--- src/rtl/mat_config_arbiter.sv ---
// rtl/mat_config_arbiter.sv - match-action table config sequencer: default-value init walk, then round-robin write arbitration
module mat_config_arbiter #(
  parameter int                     KEY_WIDTH   = 8,
  parameter int                     VALUE_WIDTH = 128,
  parameter int                     TABLE_DEPTH = 8,
  parameter logic [VALUE_WIDTH-1:0] INIT_VALUE  = '0
) (
  input  logic                   clk,
  input  logic                   rst,
  input  logic                   init_start,
  input  logic                   req0_valid,
  input  logic [KEY_WIDTH-1:0]   req0_key,
  input  logic [VALUE_WIDTH-1:0] req0_value,
  output logic                   req0_ready,
  input  logic                   req1_valid,
  input  logic [KEY_WIDTH-1:0]   req1_key,
  input  logic [VALUE_WIDTH-1:0] req1_value,
  output logic                   req1_ready,
  output logic                   m_mat_en,
  output logic [KEY_WIDTH-1:0]   m_mat_key,
  output logic [VALUE_WIDTH-1:0] m_mat_value,
  output logic                   init_busy,
  output logic                   err_key,
  output logic [15:0]            wr_count
);

  localparam int IDX_W = $clog2(TABLE_DEPTH);
  localparam logic [IDX_W-1:0] LAST_IDX = IDX_W'(TABLE_DEPTH - 1);

  typedef enum logic {ST_INIT, ST_IDLE} state_t;

  state_t                 state_q, state_d;
  logic [IDX_W-1:0]       idx_q, idx_d;
  logic                   rr_q, rr_d;
  logic                   en_q, en_d;
  logic [KEY_WIDTH-1:0]   key_q, key_d;
  logic [VALUE_WIDTH-1:0] value_q, value_d;
  logic                   busy_q, busy_d;
  logic                   err_q, err_d;
  logic [15:0]            cnt_q, cnt_d;

  logic                   grant0, grant1;
  logic [KEY_WIDTH-1:0]   sel_key;
  logic [VALUE_WIDTH-1:0] sel_value;
  logic                   key_in_range;

  // rr_q=0 favours req0 when both are valid; init_start blocks any grant.
  always_comb begin
    grant0 = 1'b0;
    grant1 = 1'b0;
    if (state_q == ST_IDLE && !init_start) begin
      grant0 = req0_valid & (~req1_valid | ~rr_q);
      grant1 = req1_valid & (~req0_valid | rr_q);
    end
  end

  assign req0_ready   = grant0;
  assign req1_ready   = grant1;
  assign sel_key      = grant1 ? req1_key : req0_key;
  assign sel_value    = grant1 ? req1_value : req0_value;
  assign key_in_range = (sel_key >> IDX_W) == '0;

  always_comb begin
    state_d = state_q;
    idx_d   = idx_q;
    rr_d    = rr_q;
    en_d    = 1'b0;
    key_d   = key_q;
    value_d = value_q;
    busy_d  = (state_q == ST_INIT);
    err_d   = 1'b0;
    cnt_d   = cnt_q;
    case (state_q)
      ST_INIT: begin
        en_d    = 1'b1;
        key_d   = KEY_WIDTH'(idx_q);
        value_d = INIT_VALUE;
        idx_d   = idx_q + 1'b1;
        if (idx_q == LAST_IDX) begin
          state_d = ST_IDLE;
          idx_d   = '0;
        end
      end
      default: begin
        if (init_start) begin
          state_d = ST_INIT;
          idx_d   = '0;
        end else if (grant0 | grant1) begin
          rr_d = grant0;
          if (key_in_range) begin
            en_d    = 1'b1;
            key_d   = sel_key;
            value_d = sel_value;
            if (cnt_q != 16'hFFFF) cnt_d = cnt_q + 16'd1;
          end else begin
            err_d = 1'b1;
          end
        end
      end
    endcase
  end

  always_ff @(posedge clk or posedge rst) begin
    if (rst) begin
      state_q <= ST_INIT;
      idx_q   <= '0;
      rr_q    <= 1'b0;
      en_q    <= 1'b0;
      key_q   <= '0;
      value_q <= '0;
      busy_q  <= 1'b1;
      err_q   <= 1'b0;
      cnt_q   <= '0;
    end else begin
      state_q <= state_d;
      idx_q   <= idx_d;
      rr_q    <= rr_d;
      en_q    <= en_d;
      key_q   <= key_d;
      value_q <= value_d;
      busy_q  <= busy_d;
      err_q   <= err_d;
      cnt_q   <= cnt_d;
    end
  end

  assign m_mat_en    = en_q;
  assign m_mat_key   = key_q;
  assign m_mat_value = value_q;
  assign init_busy   = busy_q;
  assign err_key     = err_q;
  assign wr_count    = cnt_q;

endmodule

--- config.mk ---
export PLATFORM = ihp-sg13g2
export DESIGN_NAME = mat_config_arbiter
export DESIGN_NICKNAME = d
export VERILOG_FILES = /design/src/rtl/mat_config_arbiter.sv
export SDC_FILE = /design/constraint.sdc
export NUM_CORES = 1
export LEC_CHECK = 0
export ABC_AREA = 0
export BUFFER_PORTS_ARGS = -buffer_cell sg13g2_buf_2
export CORE_ASPECT_RATIO = 1.25
export CORE_UTILIZATION = 35
export CTS_BUF_LIST = sg13g2_buf_4
export CTS_CLUSTER_DIAMETER = 40
export DETAILED_ROUTE_END_ITERATION = 6
export SYNTH_ARGS = -nofsm -noshare
export SYNTH_HDL_FRONTEND = slang
export SYNTH_SLANG_ARGS = --single-unit
--- constraint.sdc ---
create_clock -name clk -period 3.9 [get_ports clk]
set_clock_uncertainty 0.15 [all_clocks]
set_input_delay 0.585 -clock clk [delete_from_list [all_inputs] [get_ports clk]]
set_output_delay 0.585 -clock clk [all_outputs]
set_load 0.01 [all_outputs]
### Word level (Yosys, flattened, before mapping)

Cells that the tools add are included.
Widths: inputs -> output; s select.

* register bits after elaboration: 160
* bits of input ports: 277
* output and inout port bits: 157
* logic and storage cells: 59

* add/sub/neg operators: 2
* equal/unequal tests: 6
* multiplexer cells: 26
* bitwise gates (word level): 10
* reductions and logical operators: 6

Operator list (count)
* $mux 128: 5
* $mux 8: 5
* $add 16x1->16 const B: 1
* $ne 16x16->1 const B: 1
* $mux 1: 13
* $mux 3: 3
* $logic_not 8->1: 1
* $reduce_and 3->1: 2
* $not 1->1: 5
* $reduce_and 5->1: 1
* $ne 2x1->1 const B: 2
* $ne 2x2->1 const B: 2
* $add 3x1->3 const B: 1
* $eq 3x3->1 const B: 1
* $or 1x1->1: 3
* $and 1x1->1: 2
* $logic_and 1x1->1: 1
* $logic_not 1->1: 1

### Longest topological paths before layout

Gate-level depths: netlist of run 1.

* depth after elaboration: 10
* mapped depth: 10
* depth with buffers taken out: 5

### Least setup slack after synthesis of run 1

No wires, ideal clock.

* kind: input to output
* start point: input port init_start
* end point: output port req1_ready
* arrival time: 1.114 ns
* data required time: 3.165 ns
* slack: 2.051 ns
* stages on the path: 5
* path buffers: 2
* cells stage by stage: nor2b_2 nand3_1 buf_4 buf_1 inv_1

* word-level cells in the longest chain between the ends: 3

RTL lines
* start: declaration: RTL line 10 `input logic init_start,`
* $logic_not 1->1: RTL line 51 `if (state_q == ST_IDLE && !init_start) begin`
* $logic_and 1x1->1: RTL line 51
* $mux 1: RTL line 51
* end: declaration: RTL line 18 `output logic req1_ready,`

Every way passes these cells.

### Worst setup path after layout of run 1

* start point: register state_q
* end point: register value_q[23], in the netlist m_mat_value[23]

* word-level cells in the longest chain between the ends: 7
* elaborated cells on any way between the ends: 15
* those cells by class: eq/ne: 3; mux: 8; bitwise: 1; reduce/logical: 3

RTL lines
* start: declaration: RTL line 32 `state_t state_q, state_d;`
* start signal: assignment: RTL line 115 `state_q <= state_d;`
* parallel branches: the longest is 7 deep, another holds $mux 8
* end signal: assignment: RTL line 120 `value_q <= value_d;`
* end: declaration: RTL line 37 `logic [VALUE_WIDTH-1:0] value_q, value_d;`

Several ways; the timed one is not identified. The select of a mux whose other input is x is not followed.
A chain may end at the register's enable or synchronous reset.

==> flow_metrics.env, run 1 <==
export IMPL_layout_commonest_cell="buf_2"
export IMPL_grt_pass1_wl_um=56100
export IMPL_yosysUniqueCellTypes=28
export IMPL_holdBufCountCts=0
export IMPL_area_delta_synth_final_pct=33.9
export IMPL_layout_common_cells="buf_2, dfrbpq_1, mux2_1"
export IMPL_place_congestion=0.607
export IMPL_max_slew_margin_rel=0.884
export IMPL_endpoint_kind="flop"
export IMPL_p_per_area_nw_per_um2=191
export IMPL_grt_usage=0.0880
export IMPL_initial_core_util=0.355
export IMPL_ant_nets=0
export IMPL_io_pins=434
export IMPL_place_port_buffers=433
export IMPL_antenna_found_initial=0
export IMPL_numCtsBuffers=49
export IMPL_slowest_delay_ns=0.26
export IMPL_crit_family="simple AND/OR/NAND/NOR gates"
export IMPL_seq_area_frac_synth=0.551
export IMPL_cts_sinks=160
export IMPL_grt_max_degree=17
export IMPL_cp_slowest_cell="nand3_1"
export IMPL_cts_root_buf="buf_4"
export IMPL_syn_inst=727
export IMPL_cts_max_level=5
export IMPL_path_buf_inv=3
export IMPL_antenna_cells=0
export IMPL_finalCritPeriodShare=0.554
export IMPL_reg2reg_depth=8
export IMPL_max_freq_mhz=463
export IMPL_fin_nets=1534
export IMPL_overflow=0
export IMPL_syn_nets=1004
export IMPL_drt_first_pass_iters=4
export IMPL_cp_start_kind="flop"
export IMPL_routed_wl_um=38900
export IMPL_core_area_sq_um=40100
export IMPL_cp_num_cells=8
export IMPL_crit_chain="nor2b_2 -> nand3_1 -> mux2_1 -> nand2_1 -> buf_1 -> buf_1 -> buf_1 -> mux2_1"
export IMPL_dp_hpwl_um=32500
export IMPL_tightest_slew_ns=0.291
export IMPL_taps=0
export IMPL_die_h_um=260
export IMPL_first_iter_violations=328
export IMPL_fin_setup_tns_ns=0
export IMPL_crit_top_cell="buf_1"
export IMPL_critPathMaxFanout=7
export IMPL_fillers=2356
export IMPL_hold_depth=1
export IMPL_cap_violations=0
export IMPL_multi_input_area_sq_um=5750
export IMPL_clockBufferDepth=3
export IMPL_required_ns=4.02
export IMPL_vias_per_cell=5.65
export IMPL_min_path_type="flop to flop"
export IMPL_drive_above_1_share=0.387
export IMPL_path_class="flop to flop"
export IMPL_outcome="finished, violations left"
export IMPL_wire_per_inst_um=31.0
export IMPL_vias=7085
export IMPL_cts_tree="done"
export IMPL_yosysWarningCount=1
export IMPL_cts_clk_slew_worst_paths_ns=0.04
export IMPL_p_leak_nw=1430
export IMPL_grt_pass1_vias=7784
export IMPL_register_area_sq_um=7840
export IMPL_cts_resized=0
export IMPL_failed_checks="max-fanout violations"
export IMPL_ys_seq_elements=160
export IMPL_dieArea_sq_um=56100
export IMPL_placementRows=59
export IMPL_postCtsSetupRepairBufs=0
export IMPL_drv_slew=0
export IMPL_setup_viol=0
export IMPL_drc=0
export IMPL_syn_avg_cell_area_sq_um=19.6
export IMPL_synth_cell_area_sq_um=14200
export IMPL_hold_viol=0
export IMPL_ir_drop_uv=8140
export IMPL_layout_setup_ws_ns=1.74
export IMPL_drv_fanout=1
export IMPL_rsz0062_at_grt="false"
export IMPL_post_place_ws_ns=1.31
export IMPL_die_width_um=215
export IMPL_period_needed_ns=2.16
export IMPL_crit_arrival_ns=2.28
export IMPL_insertion_delay_ns=0.39
## synthesized netlist by cell type, drive strengths merged
master,number,share of area
dfrbpq,160,0.55
mux2,125,0.16
nand2,88,0.045
o21ai,77,0.049
a22oi,70,0.053
and2,70,0.045
buf,61,0.041
nand4,12,0.0092
xnor2,12,0.012
inv,11,0.0042
nand3,9,0.0057
and4,6,0.0061
nor2b,6,0.0043
and3,4,0.0036
nor2,4,0.0020
a21oi,3,0.0023
a21o,2,0.0018
nand2b,2,0.0013
nor4,2,0.0015
or2,1,0.00064
or3,1,0.00089
xor2,1,0.0010
## power breakdown
part,switching (W),internal [W]
logic,0.000254,0.000207
clock network,0.000400,0.000458
registers,0.0000299,0.00229
total,0.000684,0.00296
## area by class of cell
class,instances,share of cell area
flip-flops and latches,160,0.411
multi-input cells,495,0.302
repair buffers,540,0.247
clock buffers,49,0.0373
inverters,11,0.00314
## layer usage
layer / vias to the layer above / wire length, um / GRT usage
Metal5: - / 0 / 0
Metal4: 0 / 578 / 0
Metal3: 80 / 18700 / 0.153
Metal2: 3243 / 19600 / 0.203
Metal1: 3762 / - / -
## flip-flops by register name, summed over array words and instances (netlist names)
name / count
err_key: 1
idx_q: 3
init_busy: 1
m_mat_en: 1
m_mat_key: 8
m_mat_value: 128
rr_q: 1
state_q: 1
wr_count: 16
## cell families (layout without fill, tap and decap cells)
kind of cell           after synthesis  count (layout)  share of synthesized area
XOR/XNOR                            13              13                     0.0133
flip-flops                         160             160                      0.551
AO/OA/AOI/OAI                      152             152                      0.107
AND/OR/NAND/NOR                    205             205                      0.125
buffers and inverters               72             600                     0.0453
multiplexers                       125             125                      0.159
## path summary, 6_finish.rpt
path,slack (ns),startpoint,end
worst min-delay path,0.12,m_mat_key[5],m_mat_key[5]
worst max register to register,1.74,state_q,m_mat_value[23]
max in group asynchronous,2.36,rst,m_mat_value[7]
worst max-delay path,1.74,state_q,m_mat_value[23]
min in group asynchronous,0.36,rst,m_mat_value[83]
worst min register to register,0.12,m_mat_key[5],m_mat_key[5]
## through the flow
step	total power (W)	instances	cell area (sq um)	hold slack, ns	util
after CTS	0.00367	1255	19100	0.127	0.475
after detailed placement	0.00282	1206	18400	0.116	0.457
final	0.00365	1255	19100	0.123	0.475
after floorplan	0.00261	727	14200	0.0594	-
after global routing	0.00379	1255	19100	0.145	0.475
after global placement	0.00281	1206	18400	0.115	0.457
Note: power is estimated with default switching activity, not from simulation.
==> run 2, diff against run 1 <==
--- a/config.mk
+++ b/config.mk
@@ -5,13 +5,14 @@
 export SDC_FILE = /design/constraint.sdc
 export NUM_CORES = 1
 export LEC_CHECK = 0
-export ABC_AREA = 0
+export ABC_AREA = 1
 export BUFFER_PORTS_ARGS = -buffer_cell sg13g2_buf_2
 export CORE_ASPECT_RATIO = 1.25
 export CORE_UTILIZATION = 35
 export CTS_BUF_LIST = sg13g2_buf_4
 export CTS_CLUSTER_DIAMETER = 40
 export DETAILED_ROUTE_END_ITERATION = 6
+export PLACE_DENSITY = 0.66
 export SYNTH_ARGS = -nofsm -noshare
 export SYNTH_HDL_FRONTEND = slang
 export SYNTH_SLANG_ARGS = --single-unit
==> constraint.sdc (replaced) <==
create_clock -name clk -period 1.8 [get_ports clk]
set_clock_uncertainty 0.15 [all_clocks]
set_input_delay 0.27 -clock clk [delete_from_list [all_inputs] [get_ports clk]]
set_output_delay 0.27 -clock clk [all_outputs]
set_load 0.01 [all_outputs]
==> run 2 against run 1 <==
- the flow still finishes with violations (max-fanout violations)
- via count is 41% higher
- clock power is 120% higher
- synthesized cell count up 21%
- power up 140%
- worst hold slack worse by 0.089 ns
- design area grew 25%
- wire length rose by 40%
- cell count is 36% higher
- register-to-register slack lost 1.6 ns
- critical path type is now input port to flop
==> flow_metrics.env, run 2 <==
export IMPL_placementRows=58
export IMPL_fin_setup_tns_ns=0
export IMPL_drc=0
export IMPL_largest_reg_flops=128
export IMPL_syn_nets=1155
export IMPL_ant_nets=0
export IMPL_dieArea_sq_um=55400
export IMPL_critPathMaxFanout=8
export IMPL_drv_slew=0
export IMPL_wire_per_inst_um=31.7
export IMPL_routed_wl_um=54300
export IMPL_min_path_type="input port to flop"
export IMPL_dp_hpwl_um=34900
export IMPL_utilization=0.609
export IMPL_synth_area_leaders="dfrbpq_1, o21ai_1, nand2_1, nand2b_1, buf_1"
export IMPL_antenna_cells=0
export IMPL_drv_fanout=1
export IMPL_cp_slowest_cell="dlygate4sd3_1"
export IMPL_grt_pass1_vias=9804
export IMPL_insertion_delay_ns=0.39
export IMPL_syn_inst=878
export IMPL_cp_start_kind="input port"
export IMPL_cap_violations=0
export IMPL_overflow=0
export IMPL_yosysUniqueCellTypes=24
export IMPL_clockBufferDepth=3
export IMPL_grt_pass1_wl_um=74700
export IMPL_p_leak_nw=1200
export IMPL_rsz0062_at_grt="true"
export IMPL_cp_startpoint="req0_valid"
export IMPL_grt_max_degree=17
export IMPL_synth_xor_area_frac=0.00827
export IMPL_yosysMostFrequentCell="o21ai_1"
export IMPL_synth_cell_area_sq_um=14000
export IMPL_fillers=1900
export IMPL_drive_above_1_share=0.328
export IMPL_taps=0
export IMPL_endpoint_kind="flop"
export IMPL_die_h_um=259
export IMPL_yosysWarningCount=1
export IMPL_drt_first_pass_iters=5
export IMPL_failed_checks="max-fanout violations"
export IMPL_finalCritPeriodShare=0.975
export IMPL_initial_core_util=0.359
export IMPL_cts_clk_slew_worst_paths_ns=0.04
export IMPL_die_width_um=214
export IMPL_crit_chain="dlygate4sd3_1 -> buf_2 -> inv_1 -> o21ai_1 -> buf_1 -> buf_1 -> buf_8 -> buf_1 -> buf_1 -> nand2b_1 -> o21ai_1 -> o21ai_1"
export IMPL_synth_commonest_cells="o21ai_1, dfrbpq_1, nand2_1"
export IMPL_core_area_sq_um=39100
export IMPL_tightest_slew_ns=0.230
export IMPL_worstReg2RegStart="wr_count[1]"
export IMPL_hold_ws_ns=0.0337
export IMPL_max_slew_margin_rel=0.908
export IMPL_cts_root_buf="buf_4"
export IMPL_layout_commonest_cell="buf_2"
export IMPL_p_per_area_nw_per_um2=362
export IMPL_max_freq_mhz=570
export IMPL_cts_tree="done"
export IMPL_path_class="input port to flop"
export IMPL_outcome="finished, violations left"
export IMPL_crit_arrival_ns=1.88
export IMPL_vias=9967
export IMPL_reg2reg_depth=11
export IMPL_fin_nets=1991
export IMPL_area_delta_synth_final_pct=69.9
export IMPL_yosys_area_share_simple=0.208
export IMPL_synth_top_area_frac=0.558
export IMPL_antenna_found_initial=0
export IMPL_synth_compound_area_frac=0.179
export IMPL_io_pins=434
export IMPL_place_port_buffers=433
export IMPL_numCtsBuffers=49
export IMPL_layout_setup_ws_ns=0.0447
export IMPL_muxShareOfSynthArea=0
export IMPL_ff2ff_setup_slack_ns=0.12
export IMPL_crit_top_cell="buf_1"
export IMPL_place_congestion=0.636
export IMPL_syn_avg_cell_area_sq_um=16.0
export IMPL_slowest_delay_ns=0.36
export IMPL_post_place_ws_ns=-0.114
export IMPL_vias_per_cell=5.82
export IMPL_synth_comb_area_leader="simple AND/OR/NAND/NOR gates"
export IMPL_crit_end="m_mat_value[33]"
export IMPL_seq_area_frac_synth=0.558
export IMPL_cts_sinks=160
export IMPL_synth_top_area_cell="dfrbpq_1"
export IMPL_period_needed_ns=1.76
export IMPL_synth_flop_cell="dfrbpq_1"
export IMPL_reg2reg_to="wr_count[2]"
export IMPL_ir_drop_uv=6790
export IMPL_cts_max_level=5
export IMPL_ys_seq_elements=160
export IMPL_first_iter_violations=732
export IMPL_power_w=0.00863
export IMPL_hold_viol=0
export IMPL_required_ns=1.92
export IMPL_setup_viol=0
export IMPL_grt_usage=0.121
export IMPL_layout_common_cells="buf_2, dlygate4sd3_1, o21ai_1"
## run 2: what timing repair did
| item | in CTS | in global routing |
|---|---|---|
| hold endpoints to repair | 119 | 18 |
| setup buffers | 3 | 11 |
| hold buffers | 223 | 21 |
| pin swaps | 0 | 4 |
| resized for setup | 1 | 36 |
| endpoints found under the setup margin | 8 | 153 |
## run 2: where the power goes
group	switching, W	total [W]	internal [W]
logic	0.000804	0.00177	0.000962
registers	0.0000441	0.00500	0.00495
clock network	0.000866	0.00186	0.000995
total	0.00171	0.00863	0.00691
## run 2: stage by stage
step	cell area (sq um)	instances
after CTS	23300	1681
after floorplan	14000	878
after global routing	23900	1713
after global placement	18900	1404
after detailed placement	18900	1405
final	23900	1713
## run 2: final cells by class
cell class	count	area (sq um)	share of cell area
repair buffers	850	9600	0.403
flip-flops and latches	160	7850	0.329
multi-input cells	635	5580	0.234
clock buffers	49	711	0.0298
inverters	18	111	0.00464
clock inverters	1	5.44	0.000228
## run 2: worst min-delay path by stage
stage / endpoint / cells past startpoint / from
final: m_mat_key[1] / 4 / req1_key[1]
after global placement: init_busy / 0 / state_q
after global routing: m_mat_key[1] / 4 / req1_key[1]
after floorplan: init_busy / 0 / state_q
after detailed placement: init_busy / 0 / state_q
after CTS: m_mat_value[105] / 4 / req1_value[105]
## run 2: per-layer routing
| layer | track usage | part of all wire | up-vias | routed length [um] |
|---|---|---|---|---|
| Metal5 | 0 | 0.00037 | - | 20 |
| Metal4 | 0.0154 | 0.088 | 6 | 4790 |
| Metal1 | - | - | 4741 | - |
| Metal2 | 0.288 | 0.47 | 4644 | 25800 |
| Metal3 | 0.192 | 0.44 | 576 | 23700 |
## run 2: cell families (layout without fill, tap and decap cells)
group / after synthesis / after routing
AO/OA/AOI/OAI: 276 / 276
XOR/XNOR: 8 / 8
buffers and inverters: 83 / 918
flip-flops: 160 / 160
AND/OR/NAND/NOR: 351 / 351
## run 2: critical path, delay by kind of cell
| kind | cells | cell delay [ns] |
|---|---|---|
| AND/OR/NAND/NOR | 1 | 0.12 |
| buffers and inverters | 8 | 1.15 |
| AO/OA/AOI/OAI | 3 | 0.33 |
==> run 3, diff against run 2 <==
--- a/config.mk
+++ b/config.mk
@@ -6,13 +6,11 @@
 export NUM_CORES = 1
 export LEC_CHECK = 0
 export ABC_AREA = 1
-export BUFFER_PORTS_ARGS = -buffer_cell sg13g2_buf_2
-export CORE_ASPECT_RATIO = 1.25
 export CORE_UTILIZATION = 35
 export CTS_BUF_LIST = sg13g2_buf_4
 export CTS_CLUSTER_DIAMETER = 40
 export DETAILED_ROUTE_END_ITERATION = 6
-export PLACE_DENSITY = 0.66
+export DONT_BUFFER_PORTS = 1
 export SYNTH_ARGS = -nofsm -noshare
 export SYNTH_HDL_FRONTEND = slang
 export SYNTH_SLANG_ARGS = --single-unit
==> run 3 against run 2 <==
- the run ends with max-fanout violations, negative setup slack unresolved
- via count shrank 14%
- first-iteration DRC count shrank 7.8%
- non-clock buffer count shrank 419
- combinational power shrank 16%
- design area shrank 16%
- global-route usage shrank 2.2 points
- largest cell class is now sequential cells
- worst hold slack lost 0.0033 ns
==> flow_metrics.env, run 3 (synthesis results as in run 2) <==
export IMPL_ir_drop_uv=6070
export IMPL_worstReg2RegStart="state_q"
export IMPL_max_freq_mhz=554
export IMPL_outcome="finished, violations left"
export IMPL_drc=0
export IMPL_antenna_found_initial=0
export IMPL_placementRows=52
export IMPL_ant_nets=0
export IMPL_path_class="input port to flop"
export IMPL_required_ns=1.88
export IMPL_clockBufferDepth=3
export IMPL_grt_pass1_vias=7719
export IMPL_grt_max_degree=17
export IMPL_fillers=1996
export IMPL_utilization=0.513
export IMPL_cp_start_kind="input port"
export IMPL_die_h_um=235
export IMPL_dieArea_sq_um=55400
export IMPL_taps=0
export IMPL_drv_slew=0
export IMPL_fin_nets=1572
export IMPL_drv_fanout=1
export IMPL_layout_commonest_cell="dlygate4sd3_1"
export IMPL_p_leak_nw=1400
export IMPL_place_port_buffers=0
export IMPL_layout_common_cells="dlygate4sd3_1, o21ai_1, dfrbpq_1"
export IMPL_routed_wl_um=47300
export IMPL_p_per_area_nw_per_um2=416
export IMPL_core_area_sq_um=39200
export IMPL_numCtsBuffers=49
export IMPL_area_delta_synth_final_pct=43.5
export IMPL_place_congestion=0.626
export IMPL_min_to="m_mat_value[0]"
export IMPL_cts_root_buf="buf_4"
export IMPL_die_width_um=235
export IMPL_fin_setup_tns_ns=-0.00512
export IMPL_tightest_slew_ns=0.229
export IMPL_ff2ff_setup_slack_ns=0.05
export IMPL_vias=8595
export IMPL_io_pins=434
export IMPL_setup_viol=1
export IMPL_drt_first_pass_iters=5
export IMPL_first_iter_violations=675
export IMPL_hold_depth=3
export IMPL_wire_per_inst_um=36.6
export IMPL_period_needed_ns=1.81
export IMPL_drive_above_1_share=0.0920
export IMPL_overflow=0
export IMPL_initial_core_util=0.358
export IMPL_crit_arrival_ns=1.89
export IMPL_max_slew_margin_rel=0.909
export IMPL_cap_violations=0
export IMPL_hold_viol=0
export IMPL_dp_hpwl_um=30300
export IMPL_rsz0062_at_grt="true"
export IMPL_reg2reg_to="m_mat_value[47]"
export IMPL_largest_reg_flops=128
export IMPL_grt_usage=0.0989
export IMPL_finalCritPeriodShare=1.00
export IMPL_insertion_delay_ns=0.39
export IMPL_cts_tree="done"
export IMPL_layout_setup_ws_ns=-0.00512
export IMPL_vias_per_cell=6.64
export IMPL_failed_checks="max-fanout violations, negative setup slack"
export IMPL_reg2reg_depth=16
export IMPL_cts_clk_slew_worst_paths_ns=0.04
export IMPL_min_path_type="input port to flop"
export IMPL_critPathMaxFanout=7
export IMPL_hold_path_startpoint="req1_value[0]"
export IMPL_cts_max_level=5
export IMPL_grt_pass1_wl_um=61400
export IMPL_cts_sinks=160
export IMPL_antenna_cells=0
export IMPL_endpoint_kind="flop"
## run 3: power breakdown
group / internal, W / total [W] / switching (W)
clock network: 0.000996 / 0.00188 / 0.000885
logic: 0.000777 / 0.00149 / 0.000709
registers: 0.00495 / 0.00502 / 0.0000656
## run 3: area by class of cell
type                            count  area [sq um]  area share
Clock buffer                       49           711      0.0353
Clock inverter                      1          5.44    0.000270
Inverter                           18           109     0.00540
Multi-Input combinational cell    635          5580       0.277
Sequential cell                   160          7840       0.389
Timing Repair Buffer              431          5900       0.293
## run 3: metal layers
metal	wire, um	track usage	part of all wire	vias to the layer above
Metal3	21000	0.162	0.44	567
Metal2	22600	0.237	0.48	4107
Metal4	3530	0.00291	0.075	23
Metal1	-	-	-	3898
Metal5	168	0.000442	0.0035	-
## run 3: worst max path at each step
stage	from	to	slack, ns	depth (start not counted)
floorplan	wr_count[1]	wr_count[4]	0.008	11
global placement	init_start	m_mat_value[54]	0.05	11
detailed placement	init_start	m_mat_value[54]	-0.01	11
CTS	state_q	m_mat_value[98]	0.02	12
global route	state_q	m_mat_value[47]	-0.08	16
finish	init_start	m_mat_value[47]	-0.005	16
## run 3: per-stage QoR
stage	cells	power [W]	setup slack (ns)	hold slack [ns]	instance area, sq um
floorplan	878	0.00563	0.00790	0.0629	14000
global placement	973	0.00607	0.0529	0.140	15000
detailed placement	973	0.00609	-0.0122	0.139	15000
CTS	1228	0.00826	0.0202	-0.0795	19000
global route	1294	0.00868	-0.0781	0.0103	20100
finish	1294	0.00839	-0.00512	0.0305	20100
## run 3: repair_timing
action / 4_1_cts / 5_1_grt
setup buffers: 0 / 8
gates resized for setup: 0 / 32
hold endpoints to repair: 135 / 66
hold buffers: 205 / 66
setup endpoints to repair: 0 / 134
## run 3: critical path, cell delays in order
cell and delay [ns]:
dlygate4sd3_1 0.38, nor2_2 0.08, inv_1 0.05, nor2b_1 0.06, o21ai_1 0.12, buf_1 0.10, nand3_1 0.04, nand2_1 0.09
nand2_2 0.07, inv_4 0.03, nor2_2 0.09, buf_8 0.12, buf_8 0.08, buf_1 0.11, nand2_1 0.11, o21ai_1 0.08
